$ cat config.mk
export PLATFORM = asap7
export DESIGN_NAME = regfile_2r1w_sb_flat
export DESIGN_NICKNAME = d
export VERILOG_FILES = /design/src/rtl/regfile_2r1w_sb_pkg.sv /design/src/rtl/regfile_2r1w_sb_if.sv /design/src/rtl/regfile_busy_sb.sv /design/src/rtl/regfile_2r1w_sb.sv /design/src/flat_wrapper.sv
export SDC_FILE = /design/constraint.sdc
export NUM_CORES = 2
export LEC_CHECK = 0
export BUFFER_PORTS_ARGS = -buffer_cell BUFx4_ASAP7_75t_R
export CAP_MARGIN = 20
export CORE_MARGIN = 1
export CORE_UTILIZATION = 55
export CORNER = BC
export DETAILED_ROUTE_END_ITERATION = 10
export PLACE_DENSITY = 0.78
export SETUP_SLACK_MARGIN = 40.0
export SYNTH_ARGS = -nofsm -noshare
export SYNTH_HDL_FRONTEND = slang
export SYNTH_SLANG_ARGS = --single-unit
$ cat constraint.sdc
# times in ps, capacitances in fF
create_clock -name Clock -period 470 [get_ports Clock]
set_input_delay 47 -clock Clock [delete_from_list [all_inputs] [get_ports Clock]]
set_output_delay 47 -clock Clock [all_outputs]
set_load 0.5 [all_outputs]
$ cat src/rtl/regfile_2r1w_sb_pkg.sv
// Shared RISC-V register-file parameters and types.
package riscv_pkg;

  localparam int unsigned XLEN   = 32;
  localparam int unsigned NREG   = 32;
  localparam int unsigned REG_AW = $clog2(NREG);

  typedef logic [REG_AW-1:0] reg_addr_t;

  localparam reg_addr_t ZERO_REG = '0;

endpackage : riscv_pkg

$ cat src/rtl/regfile_2r1w_sb_if.sv
// Decode/writeback <-> register file signal bundle.
interface regfile_2r1w_sb_if;

  // Decode-side read ports
  riscv_pkg::reg_addr_t       Rd_Addr_A;
  logic                       Rd_Use_A;
  logic [riscv_pkg::XLEN-1:0] Rd_Data_A;
  riscv_pkg::reg_addr_t       Rd_Addr_B;
  logic                       Rd_Use_B;
  logic [riscv_pkg::XLEN-1:0] Rd_Data_B;

  // Writeback-side write port
  logic                       Wr_En;
  riscv_pkg::reg_addr_t       Wr_Addr;
  logic [riscv_pkg::XLEN-1:0] Wr_Data;

  // Load scoreboard
  logic                       Busy_Set;
  riscv_pkg::reg_addr_t       Busy_Addr;
  logic                       Stall;
  logic [riscv_pkg::NREG-1:0] Busy_Vec;

  // Pipeline side: drives addresses, writes and busy requests
  modport master (
    output Rd_Addr_A, Rd_Use_A, Rd_Addr_B, Rd_Use_B,
    output Wr_En, Wr_Addr, Wr_Data, Busy_Set, Busy_Addr,
    input  Rd_Data_A, Rd_Data_B, Stall, Busy_Vec
  );

  // Register file side
  modport slave (
    input  Rd_Addr_A, Rd_Use_A, Rd_Addr_B, Rd_Use_B,
    input  Wr_En, Wr_Addr, Wr_Data, Busy_Set, Busy_Addr,
    output Rd_Data_A, Rd_Data_B, Stall, Busy_Vec
  );

endinterface : regfile_2r1w_sb_if

$ cat src/rtl/regfile_busy_sb.sv
// Busy-bit scoreboard for in-flight load destinations; generates Stall.
module regfile_busy_sb
  import riscv_pkg::*;
(
  input  logic            clk_i,
  input  logic            rst_ni,
  input  logic            busy_set_i,
  input  reg_addr_t       busy_addr_i,
  input  logic            wr_en_i,
  input  reg_addr_t       wr_addr_i,
  input  reg_addr_t       rd_addr_a_i,
  input  logic            rd_use_a_i,
  input  reg_addr_t       rd_addr_b_i,
  input  logic            rd_use_b_i,
  output logic            stall_o,
  output logic [NREG-1:0] busy_vec_o
);

  logic [NREG-1:0] busy_q;
  logic [NREG-1:0] busy_d;
  logic            hit_a;
  logic            hit_b;

  // Next busy state: a new load's set beats a same-edge writeback clear; x0 never busy
  always_comb begin
    busy_d = busy_q;
    for (int unsigned r = 1; r < NREG; r++) begin
      if (busy_set_i && (busy_addr_i == reg_addr_t'(r))) begin
        busy_d[r] = 1'b1;
      end else if (wr_en_i && (wr_addr_i == reg_addr_t'(r))) begin
        busy_d[r] = 1'b0;
      end
    end
    busy_d[0] = 1'b0;
  end

  // Busy bits register, cleared asynchronously with the pipeline flush
  always_ff @(posedge clk_i or negedge rst_ni) begin
    if (!rst_ni) begin
      busy_q <= '0;
    end else begin
      busy_q <= busy_d;
    end
  end

  // A used operand stalls on a busy source unless its writeback is arriving right now
  always_comb begin
    hit_a = rd_use_a_i && (rd_addr_a_i != ZERO_REG) && busy_q[rd_addr_a_i]
            && !(wr_en_i && (wr_addr_i == rd_addr_a_i));
    hit_b = rd_use_b_i && (rd_addr_b_i != ZERO_REG) && busy_q[rd_addr_b_i]
            && !(wr_en_i && (wr_addr_i == rd_addr_b_i));
    stall_o    = hit_a || hit_b;
    busy_vec_o = busy_q;
  end

endmodule : regfile_busy_sb

$ cat src/rtl/regfile_2r1w_sb.sv
// 2-read/1-write integer register file with write-to-read bypass and load scoreboard.
module regfile_2r1w_sb
  import riscv_pkg::*;
(
  input logic              Clock,
  input logic              Reset_n,
  regfile_2r1w_sb_if.slave rf
);

  logic [XLEN-1:0] regs_q [NREG];
  logic [XLEN-1:0] rd_a;
  logic [XLEN-1:0] rd_b;

  // Architectural storage; x0 is never written so it stays at its reset value of zero
  always_ff @(posedge Clock or negedge Reset_n) begin
    if (!Reset_n) begin
      for (int unsigned i = 0; i < NREG; i++) begin
        regs_q[i] <= '0;
      end
    end else if (rf.Wr_En && (rf.Wr_Addr != ZERO_REG)) begin
      regs_q[rf.Wr_Addr] <= rf.Wr_Data;
    end
  end

  // Read muxes: x0 reads zero, same-cycle writeback bypasses, reads forced to zero in reset
  always_comb begin
    rd_a = regs_q[rf.Rd_Addr_A];
    if (!Reset_n || (rf.Rd_Addr_A == ZERO_REG)) begin
      rd_a = '0;
    end else if (rf.Wr_En && (rf.Wr_Addr == rf.Rd_Addr_A)) begin
      rd_a = rf.Wr_Data;
    end

    rd_b = regs_q[rf.Rd_Addr_B];
    if (!Reset_n || (rf.Rd_Addr_B == ZERO_REG)) begin
      rd_b = '0;
    end else if (rf.Wr_En && (rf.Wr_Addr == rf.Rd_Addr_B)) begin
      rd_b = rf.Wr_Data;
    end
  end

  assign rf.Rd_Data_A = rd_a;
  assign rf.Rd_Data_B = rd_b;

  regfile_busy_sb u_busy (
    .clk_i       (Clock),
    .rst_ni      (Reset_n),
    .busy_set_i  (rf.Busy_Set),
    .busy_addr_i (rf.Busy_Addr),
    .wr_en_i     (rf.Wr_En),
    .wr_addr_i   (rf.Wr_Addr),
    .rd_addr_a_i (rf.Rd_Addr_A),
    .rd_use_a_i  (rf.Rd_Use_A),
    .rd_addr_b_i (rf.Rd_Addr_B),
    .rd_use_b_i  (rf.Rd_Use_B),
    .stall_o     (rf.Stall),
    .busy_vec_o  (rf.Busy_Vec)
  );

endmodule : regfile_2r1w_sb

$ cat src/flat_wrapper.sv
// flat-port wrapper written by rule: the top's interface ports become plain ports
module regfile_2r1w_sb_flat import riscv_pkg::*;
  (Clock, Reset_n, rf_Rd_Addr_A, rf_Rd_Use_A, rf_Rd_Addr_B, rf_Rd_Use_B, rf_Wr_En, rf_Wr_Addr, rf_Wr_Data, rf_Busy_Set, rf_Busy_Addr, rf_Rd_Data_A, rf_Rd_Data_B, rf_Stall, rf_Busy_Vec);
  regfile_2r1w_sb_if rf_i ();
  input logic Clock;
  input logic Reset_n;
  input wire logic [$bits(rf_i.Rd_Addr_A)-1:0] rf_Rd_Addr_A;
  input wire logic [$bits(rf_i.Rd_Use_A)-1:0] rf_Rd_Use_A;
  input wire logic [$bits(rf_i.Rd_Addr_B)-1:0] rf_Rd_Addr_B;
  input wire logic [$bits(rf_i.Rd_Use_B)-1:0] rf_Rd_Use_B;
  input wire logic [$bits(rf_i.Wr_En)-1:0] rf_Wr_En;
  input wire logic [$bits(rf_i.Wr_Addr)-1:0] rf_Wr_Addr;
  input wire logic [$bits(rf_i.Wr_Data)-1:0] rf_Wr_Data;
  input wire logic [$bits(rf_i.Busy_Set)-1:0] rf_Busy_Set;
  input wire logic [$bits(rf_i.Busy_Addr)-1:0] rf_Busy_Addr;
  output wire logic [$bits(rf_i.Rd_Data_A)-1:0] rf_Rd_Data_A;
  output wire logic [$bits(rf_i.Rd_Data_B)-1:0] rf_Rd_Data_B;
  output wire logic [$bits(rf_i.Stall)-1:0] rf_Stall;
  output wire logic [$bits(rf_i.Busy_Vec)-1:0] rf_Busy_Vec;
  assign rf_i.Rd_Addr_A = rf_Rd_Addr_A;
  assign rf_i.Rd_Use_A = rf_Rd_Use_A;
  assign rf_i.Rd_Addr_B = rf_Rd_Addr_B;
  assign rf_i.Rd_Use_B = rf_Rd_Use_B;
  assign rf_i.Wr_En = rf_Wr_En;
  assign rf_i.Wr_Addr = rf_Wr_Addr;
  assign rf_i.Wr_Data = rf_Wr_Data;
  assign rf_i.Busy_Set = rf_Busy_Set;
  assign rf_i.Busy_Addr = rf_Busy_Addr;
  assign rf_Rd_Data_A = rf_i.Rd_Data_A;
  assign rf_Rd_Data_B = rf_i.Rd_Data_B;
  assign rf_Stall = rf_i.Stall;
  assign rf_Busy_Vec = rf_i.Busy_Vec;
  regfile_2r1w_sb u_core (.Clock(Clock), .Reset_n(Reset_n), .rf(rf_i));
endmodule
$ cat asap7_excerpts/config.mk
# Some lines of asap7/config.mk
# A value set with ?= is a default, which the design's own settings replace.
export DONT_USE_CELLS          = *x1p*_ASAP7* *xp*_ASAP7*
export DONT_USE_CELLS          += SDF* ICG*
export MIN_ROUTING_LAYER       ?= M2
export MIN_CLK_ROUTING_LAYER   ?= M4
export MAX_ROUTING_LAYER       ?= M7
$ cat asap7_excerpts/tech.lef
# Some lines of asap7/lef/asap7_tech_1x_201209.lef
LAYER M1
  TYPE ROUTING ;
  DIRECTION VERTICAL ;
  PITCH 0.036 ;
  WIDTH 0.018 ;
END M1
LAYER M2
  TYPE ROUTING ;
  DIRECTION HORIZONTAL ;
  WIDTH 0.018 ;
  PITCH 0.045 0.036 ;
END M2
LAYER M3
  TYPE ROUTING ;
  DIRECTION VERTICAL ;
  PITCH 0.036 ;
  WIDTH 0.018 ;
END M3
LAYER M4
  TYPE ROUTING ;
  DIRECTION HORIZONTAL ;
  PITCH 0.048 ;
  WIDTH 0.024 ;
END M4
LAYER M5
  TYPE ROUTING ;
  DIRECTION VERTICAL ;
  PITCH 0.048 ;
  WIDTH 0.024 ;
END M5
LAYER M6
  TYPE ROUTING ;
  DIRECTION HORIZONTAL ;
  PITCH 0.064 ;
  WIDTH 0.032 ;
END M6
LAYER M7
  TYPE ROUTING ;
  DIRECTION VERTICAL ;
  PITCH 0.064 ;
  WIDTH 0.032 ;
  TYPE ROUTING ;
  DIRECTION VERTICAL ;
END M7
# Some lines of asap7/lef/asap7sc7p5t_28_R_1x_220121a.lef
SITE asap7sc7p5t
  CLASS CORE ;
  SIZE 0.054 BY 0.270 ;
END asap7sc7p5t
$ cat asap7_excerpts/setRC.tcl
# Some lines of asap7/setRC.tcl
# Resistance in kohm and capacitance in fF, per um of wire. Final timing uses extracted values instead.
set_layer_rc -layer M2 -resistance 4.62311E-02 -capacitance 1.84542E-01
set_layer_rc -layer M3 -resistance 3.63251E-02 -capacitance 1.53955E-01
set_layer_rc -layer M4 -resistance 2.03083E-02 -capacitance 1.89434E-01
set_layer_rc -layer M5 -resistance 1.93005E-02 -capacitance 1.71593E-01
set_layer_rc -layer M6 -resistance 1.18619E-02 -capacitance 1.76146E-01
set_layer_rc -layer M7 -resistance 1.25311E-02 -capacitance 1.47030E-01
set_wire_rc -signal -resistance 3.23151E-02 -capacitance 1.73323E-01
set_wire_rc -clock -resistance 5.13971E-02 -capacitance 1.44549E-01
$ cat asap7_excerpts/cells.lib
/* Parts of the Liberty data used for synthesis and timing (excerpt, values as in the source). It
   holds, for a selection of cell families, the type with the most total area after synthesis. Some
   cells of the worst setup path after layout are included. Some of that path's arcs have their
   delay table, in full. Of an arc's conditions, only those that set its delay on the path are kept.
   Units and nominal conditions, the same in each file, are given once. Everything else is left out.
   */
/* asap7/lib/NLDM/asap7sc7p5t_AO_RVT_FF_nldm_211120.lib.gz */
library (asap7sc7p5t_AO_RVT_FF_nldm_211120) {
  delay_model : table_lookup;
  capacitive_load_unit (1,ff);
  leakage_power_unit : "1pW";
  time_unit : "1ps";
  voltage_unit : "1V";
  nom_temperature : 0;
  nom_voltage : 0.77;
  operating_conditions (PVT_0P77V_0C) {
    process : 1;
    temperature : 0;
    voltage : 0.77;
  }
  cell (AO21x1_ASAP7_75t_R) {
    area : 0.08748;
    leakage_power () {
      value : 82.0151;
    }
    pin (Y) {
      direction : output;
      function : "(A1 * A2) + (B)";
    }
    pin (A1) {
      direction : input;
      capacitance : 0.620008;
    }
    pin (A2) {
      direction : input;
      capacitance : 0.634173;
    }
    pin (B) {
      direction : input;
      capacitance : 0.634463;
    }
  }
}
/* asap7/lib/NLDM/asap7sc7p5t_INVBUF_RVT_FF_nldm_220122.lib.gz */
library (asap7sc7p5t_INVBUF_RVT_FF_nldm_211120) {
  lu_table_template (delay_template_7x7_x1) {
    variable_1 : input_net_transition;
    variable_2 : total_output_net_capacitance;
  }
  cell (BUFx12_ASAP7_75t_R) {
    area : 0.23328;
    pin (Y) {
      direction : output;
      function : "A";
      timing () {
        related_pin : "A";
        timing_sense : positive_unate;
        timing_type : combinational;
        cell_fall (delay_template_7x7_x1) {
          index_1 ("5, 10, 20, 40, 80, 160, 320");
          index_2 ("5.76, 11.52, 23.04, 46.08, 92.16, 184.32, 368.64");
          values ( \
            "17.2448, 19.2806, 22.6037, 28.2339, 38.4088, 57.9529, 96.692", \
            "18.8712, 20.9082, 24.2277, 29.864, 40.0385, 59.5919, 98.3271", \
            "22.3531, 24.3792, 27.6987, 33.3273, 43.513, 63.0359, 101.794", \
            "28.3938, 30.4647, 33.8486, 39.5086, 49.7062, 69.2433, 107.964", \
            "36.9578, 39.1535, 42.7646, 48.6558, 58.9712, 78.5304, 117.25", \
            "48.9474, 51.3677, 55.2393, 61.4367, 72.0044, 91.673, 130.494", \
            "65.5938, 68.2604, 72.5654, 79.4776, 90.5039, 110.295, 148.835" \
          );
        }
      }
    }
    pin (A) {
      direction : input;
      capacitance : 1.33622;
    }
  }
}
/* asap7/lib/NLDM/asap7sc7p5t_OA_RVT_FF_nldm_211120.lib.gz */
library (asap7sc7p5t_OA_RVT_FF_nldm_211120) {
  lu_table_template (delay_template_7x7_x1) {
    variable_1 : input_net_transition;
    variable_2 : total_output_net_capacitance;
  }
  cell (OA211x2_ASAP7_75t_R) {
    area : 0.11664;
    leakage_power () {
      value : 109.87;
    }
    pin (Y) {
      direction : output;
      function : "(A1 * B * C) + (A2 * B * C)";
      timing () {
        related_pin : "C";
        timing_sense : positive_unate;
        timing_type : combinational;
        when : "(A1 * A2 * B)";
        cell_fall (delay_template_7x7_x1) {
          index_1 ("5, 10, 20, 40, 80, 160, 320");
          index_2 ("1.44, 2.88, 5.76, 11.52, 23.04, 46.08, 92.16");
          values ( \
            "27.1437, 30.0481, 34.6625, 42.3958, 56.3538, 83.3534, 137.074", \
            "28.6706, 31.5883, 36.2155, 43.9349, 57.895, 84.929, 138.605", \
            "31.9513, 34.8739, 39.486, 47.2416, 61.2327, 88.2592, 141.959", \
            "39.046, 41.9706, 46.5695, 54.2892, 68.2576, 95.2904, 148.977", \
            "51.105, 54.2167, 59.0118, 66.8086, 80.8461, 107.709, 161.442", \
            "68.6112, 72.0345, 77.2663, 85.5249, 99.8177, 126.838, 180.398", \
            "94.7547, 98.6063, 104.514, 113.382, 128.08, 155.176, 208.584" \
          );
        }
      }
    }
    pin (A1) {
      direction : input;
      capacitance : 0.541166;
    }
    pin (A2) {
      direction : input;
      capacitance : 0.570419;
    }
    pin (B) {
      direction : input;
      capacitance : 0.437017;
    }
    pin (C) {
      direction : input;
      capacitance : 0.447261;
    }
  }
}
/* asap7/lib/NLDM/asap7sc7p5t_SIMPLE_RVT_FF_nldm_211120.lib.gz */
library (asap7sc7p5t_SIMPLE_RVT_FF_nldm_250407) {
  cell (NAND2x1_ASAP7_75t_R) {
    area : 0.08748;
    cell_leakage_power : 73.0228;
    leakage_power () {
      value : 73.0228;
    }
    pin (Y) {
      direction : output;
      function : "(!A) + (!B)";
    }
    pin (A) {
      direction : input;
      capacitance : 1.07898;
    }
    pin (B) {
      direction : input;
      capacitance : 1.08055;
    }
  }
  cell (NOR2x1_ASAP7_75t_R) {
    area : 0.08748;
    cell_leakage_power : 45.8729;
    leakage_power () {
      value : 45.8729;
    }
    pin (Y) {
      direction : output;
      function : "(!A * !B)";
    }
    pin (A) {
      direction : input;
      capacitance : 1.08944;
    }
    pin (B) {
      direction : input;
      capacitance : 1.10419;
    }
  }
}
/* asap7/lib/NLDM/asap7sc7p5t_SEQ_RVT_FF_nldm_220123.lib */
library (asap7sc7p5t_SEQ_RVT_FF_nldm_220123) {
  cell (DFFASRHQNx1_ASAP7_75t_R) {
    area : 0.37908;
    leakage_power () {
      value : 190.671;
    }
    pin (QN) {
      direction : output;
      function : "IQN";
    }
    pin (CLK) {
      direction : input;
      capacitance : 0.503152;
    }
    pin (D) {
      direction : input;
      capacitance : 0.623429;
    }
    pin (RESETN) {
      direction : input;
      capacitance : 0.802909;
    }
    pin (SETN) {
      direction : input;
      capacitance : 1.16446;
    }
    ff (IQN,IQNN) {
      clear : "!SETN";
      clocked_on : "CLK";
      next_state : "!D";
      preset : "!RESETN";
    }
  }
}
# Yosys cells after proc, flatten, opt, wreduce, memory -nomap -nowiden
# Cells that the tools add are included.
# classes
n_eq_ne,64
n_lt_le_gt_ge,6
muxes,79
shifts,0
reduce_logical,114
bitwise_logic,3
n_addsub,0
div_mod_pow,0
n_mul,0
# ops
cell,count
$bwmux 1024,1
$bmux 32 s5,2
$mux 32,9
$demux 32 s5,1
$eq 5x5->1 const B,32
$eq 5x4->1 const B,16
$logic_and 1x1->1,72
$mux 1,64
$reduce_bool 2->1,31
$eq 5x3->1 const B,8
$eq 5x2->1 const B,4
$ge 6x6->1 const B,3
$not 5->6,3
$reduce_bool 5->1,3
$lt 5x6->1 const B,2
$bmux 1 s5,2
$eq 5x1->1 const B,2
$eq 5x5->1,2
$logic_not 5->1,2
$lt 6x1->1 const B,1
$logic_not 1->1,3
$logic_or 1x1->1,3
# word_totals
inputBits,58
mem_bits_rw,0
out_inout_bits,97
latchBits,0
mem_bits_ro,0
wordCells,329
memories,0
reg_bits,1055

# Logic depth before layout (Yosys ltp)
# depth
word_depth,6
mapped_depth,9
ltp_nobuf,6

# Modules after synthesis
# A second synthesis with hierarchy kept.
# unflattened
hier_cells,7277
hier_area_um2,949.785
# by_module_without_submodules
mod,n_inst,seq_area_each_um2,cells_per_inst,area_each_um2
regfile_2r1w_sb,1,376.047,6978,913.874
regfile_busy_sb,1,11.751,299,35.911

# Worst setup path after synthesis
# OpenSTA, ideal clock, no wires.
# synth_path
path_kind,input to output
start,input port rf_Wr_Addr[4]
end,output port rf_Rd_Data_A[30]
required_ps,423.0
slack_ps,207.9
path_buffers,3
stages,9
arrival_time_ps,215.1
path_cell_list,BUFx2 > XNOR2x2 > AND4x1 > OA211x2 > BUFx3 > INVx3 > BUFx3 > OA21x2 > OA211x2
# synth_between
elab_chain_len,4
# synth_rtl
item,line,text
"start, declared",flat_wrapper.sv:12,input wire logic [$bits(rf_i.Wr_Addr)-1:0] rf_Wr_Addr;
$eq 5x5->1,regfile_2r1w_sb.sv:30,end else if (rf.Wr_En && (rf.Wr_Addr == rf.Rd_Addr_A)) begin
$logic_and 1x1->1,regfile_2r1w_sb.sv:30,
$mux 32,regfile_2r1w_sb.sv:30,
$mux 32,regfile_2r1w_sb.sv:28,if (!Reset_n || (rf.Rd_Addr_A == ZERO_REG)) begin
"end, declared",flat_wrapper.sv:16,output wire logic [$bits(rf_i.Rd_Data_A)-1:0] rf_Rd_Data_A;
# No other way between the ends.

# Final worst setup path
# layout_path
start,input port rf_Rd_Addr_B[0]
end,output port rf_Rd_Data_B[8]
# layout_between
elab_chain_len,6
word_cells_on_any_way,10
cone_classes,1 x eq/ne; 5 x mux; 1 x bitwise; 3 x reduce/logical
# layout_rtl
item,line,text
"start, declared",flat_wrapper.sv:9,input wire logic [$bits(rf_i.Rd_Addr_B)-1:0] rf_Rd_Addr_B;
$not 5->6 (implied by the code),regfile_2r1w_sb.sv:34,rd_b = regs_q[rf.Rd_Addr_B];
$bmux 32 s5,regfile_2r1w_sb.sv:34,
$mux 32 (implied by the code) (2 in a row),regfile_2r1w_sb.sv:34,
$mux 32,regfile_2r1w_sb.sv:37,end else if (rf.Wr_En && (rf.Wr_Addr == rf.Rd_Addr_B)) begin
$mux 32 *,regfile_2r1w_sb.sv:35,if (!Reset_n || (rf.Rd_Addr_B == ZERO_REG)) begin
"end, declared",flat_wrapper.sv:17,output wire logic [$bits(rf_i.Rd_Data_B)-1:0] rf_Rd_Data_B;
# Every way passes the cells marked *; elsewhere a longest branch is shown, timed or not. The select of a mux whose other input is x is not followed.

# Cells and area after synthesis, for the excerpt's cell types
# synth_cells_by_type
cell,count,total_area_um2
DFFASRHQNx1,1023,387.799
AO21x1,1314,114.949
NOR2x1,1027,89.842
OA211x2,709,82.698
NAND2x1,761,66.572
other types (34),2439,206.584
total,7273,948.444

# Cell delays on the worst setup path of the routed design
# Loads are pin plus wire capacitance. Wire resistance can move a delay away from a plain table lookup.
# layout_launch
path_kind,input to output
port_arrival_ps,47.0
# layout_arcs
cell,pins,edges,wire_delay_in_ps,in_slew_ps,load_fF,cell_delay_ps
BUFx12,A->Y,fall->fall,0.1,0.3,69.55,18.9
BUFx6f,A->Y,fall->fall,60.1,190.4,67.66,48.6
OA211x2,C->Y,fall->fall,50.1,167.4,0.77,68.2
OA21x2,A2->Y,fall->fall,0.1,14.2,0.93,18.7
OA33x2,B3->Y,fall->fall,0.1,11.3,0.95,25.4
AO21x1,A2->Y,fall->fall,0.1,11.7,2.25,19.3
OA21x2,A2->Y,fall->fall,0.7,16.5,0.98,19.4
BUFx4,A->Y,fall->fall,0.1,6.9,1.50,18.3
# layout_capture
arrival_time_ps,395.4
required_ps,423.0
slack_ps,27.6

==> flow_metrics.tcl <==
set metrics [dict create \
    syn_to_final_growth_pct 6.95 \
    yosysWarnings 1 \
    num_rows 153 \
    overflow 0 \
    dr_wl_m4_mm 6.62 \
    grt_start_max_net_pins 124 \
    drt_iter0_markers 2790 \
    portBuffers 153 \
    finalNetCount 8074 \
    cp.required_ps 423 \
    hp-class "in2reg" \
    arrival_ps 395 \
    synth_seq_area_share_pct 40.9 \
    max-cap-violations 0 \
    grt_setup_unrepaired "false" \
    synth_top_cell_by_area "DFFASRHQNx1" \
    fin_setup_tns_ps 0 \
    routed_via_density 9.16 \
    netlist.area_leader.share_pct 40.9 \
    synth.area.top_cells "DFFASRHQNx1 41%, AO21x1 12%, NOR2x1 9.5%" \
    irDropWorstVdd_uv 5490 \
    worst_setup_path_end_kind "primary output" \
    top_level_ports 155 \
    synth-seq-cells 1023 \
    route.detailed.drc 0 \
    status "finished clean" \
    top_layer "M7" \
    grt_pass1_wl_mm 42.6 \
    die_y_um 43.5 \
    drtPass1Iterations 6 \
    slew_violations 0 \
    finalWirelength_mm 30.5 \
    drive_gt1_share_pct 22.5 \
    fmax_ghz 2.26 \
    cts_tree "built" \
    power_mw 11.1 \
    numCtsBuffers 54 \
    gp_congestion 0.625 \
    async_flop_share_pct 100 \
    grt_pass1_vias 65200 \
    hold_viol 0 \
    dp_hpwl_mm 18.6 \
    htreeDepth 2 \
    syn_area_per_cell_um2 0.130 \
    post-cts-setup-buffer-count 0 \
    wl_m3_mm 14.3 \
    vias 77400 \
    setup_viol_count_final 0 \
    worst_slew_pin_slew_ps 291 \
    fill_cells 8757 \
    synthCells 7273 \
    grtUsageTotal_pct 18.6 \
    fin_crit_ps 442 \
    ant_nets 0 \
    post_drt_wl_per_cell_um 3.61 \
    ys_types 39 \
    clock-skew-final_ps 0 \
    antenna_cells 0 \
    initial_core_util_pct 55.4 \
    core_area_mm2 0.00171 \
    ys.flop_type "DFFASRHQNx1" \
    clock_sinks 1023 \
    min_period_over_period_pct 94.1 \
    worstSetupStartpointType "input pin" \
    netlist_area_um2 948 \
    clockRootBuffer "BUFx8" \
    slew_headroom_pct 9.02 \
    worstSetupPathType "in2out" \
    wl_m2_mm 8.09 \
    power_leakage_nw 520 \
    clock_path_buffers 3 \
    pwr_density_cell_mw_per_mm2 11000 \
    critPathMaxFanout 68 \
    clock_latency_ps 88 \
    die_area_mm2 0.00189 \
    clk_pin_slew_ps 15 \
    die_w_um 43.5 \
]
## worst max-delay path, stage by stage
cell	delay (ps)
BUFx12	19
BUFx6f	49
OA211x2	68
OA21x2	19
OA33x2	25
AO21x1	19
OA21x2	19
BUFx4	18
## synthesized netlist by cell type, types with 2 or more instances
cell type,instances
AO222x2,2
NOR2x1,1027
AND4x1,21
BUFx3,95
OAI22x1,31
OR3x1,125
OA33x2,36
BUFx2,630
OR5x1,3
NAND2x1,761
OA31x2,9
AOI211x1,34
BUFx4f,4
INVx1,499
AND2x2,233
AND3x1,123
OA211x2,709
AO221x1,48
OR4x1,89
OR2x2,85
AOI22x1,58
AO22x1,2
XNOR2x2,9
AO33x2,12
AND5x1,8
AO21x1,1314
AO32x1,33
AOI221x1,7
DFFASRHQNx1,1023
OA21x2,194
BUFx6f,9
OAI21x1,33
## worst paths after layout
check,from,endpoint,slack (ps),cells past startpoint
worst max register to register,u_core.u_busy.busy_vec_o[4],u_core.u_busy.busy_vec_o[4],371,2
worst max-delay path,rf_Rd_Addr_B[0],rf_Rd_Data_B[8],28,8
min in group asynchronous,Reset_n,u_core.regs_q[448],17,5
max in group asynchronous,Reset_n,u_core.regs_q[655],242,6
worst min register to register,u_core.u_busy.busy_vec_o[1],u_core.u_busy.busy_vec_o[1],39,1
worst min-delay path,rf_Busy_Addr[2],u_core.u_busy.busy_vec_o[27],7,4
## per-stage QoR
| stage | util [%] | hold WS, ps | setup slack (ps) | cells | area (µm²) |
|---|---|---|---|---|---|
| after global routing | 59.2 | 1.20 | 49.9 | 8444 | 1010 |
| after global placement | 57.6 | 38.5 | 69.6 | 8284 | 987 |
| after CTS | 59.2 | 0.0615 | 67.8 | 8444 | 1010 |
| after floorplan | - | 30.1 | 208 | 8295 | 993 |
| after detailed placement | 57.6 | 38.7 | 69.2 | 8284 | 987 |
| final | 59.2 | 6.97 | 27.6 | 8444 | 1010 |
## cells in the final DEF, fill, tap and decap left out, drive strengths merged, types with 2 or more instances in the layout
cell and instances:
AND2 233, AND3 123, AND4 21, AND5 8, AO21 1314, AO22 2
AO221 48, AO222 2, AO32 33, AO33 12, AOI211 34, AOI22 58
AOI221 7, BUF 487, DFFASRHQN 1023, INV 517, NAND2 761, NOR2 1027
OA21 194, OA211 709, OA31 9, OA33 36, OAI21 33, OAI22 31
OR2 85, OR3 125, OR4 89, OR5 3, TIEHI 1023, XNOR2 9
## sequential cells by signal, summed over array words and instances, names as in the netlist
signal,cells
u_core.regs_q,992
u_core.u_busy.busy_vec_o,31
## routing by layer
layer / track usage, % / vias up
M5: 4.69 / 86
M6: 0.375 / 10
M7: 0.235 / -
M1: - / 25300
M4: 8.16 / 1043
M2: 41.5 / 41900
M3: 36.9 / 9103
## layout make-up
class	count	area (µm²)	share of cell area, %
clock buffer	84	21.4	2.11
tap	383	11.2	1.10
multi-input combinational	5009	483	47.6
timing repair buffer	403	42.4	4.18
inverter	501	22.1	2.18
tie	1024	44.8	4.42
sequential	1023	388	38.2
clock inverter	17	1.87	0.184
## power breakdown
part	switching [mW]	internal, mW
Clock	1.24	1.30
Sequential	0.887	4.10
Combinational	1.62	1.99
Total	3.75	7.39
## kinds of logic (layout without fill, tap and decap cells)
family | Yosys count | after routing | share of synthesized area [%]
AO/OA/AOI/OAI | 2524 | 2524 | 27.7
AND/OR/NAND/NOR | 2476 | 2476 | 23.0
buffers and inverters | 1239 | 1005 | 8.22
flip-flops | 1023 | 1023 | 40.9
XOR/XNOR | 9 | 9 | 0.152
other | 2 | 1024 | 0.00922
## timing repair
action	4_1_cts	5_1_grt
gates resized for setup	0	0
hold endpoints to repair	1006	0
hold buffers	59	0
(Power assumes the default switching activity.)
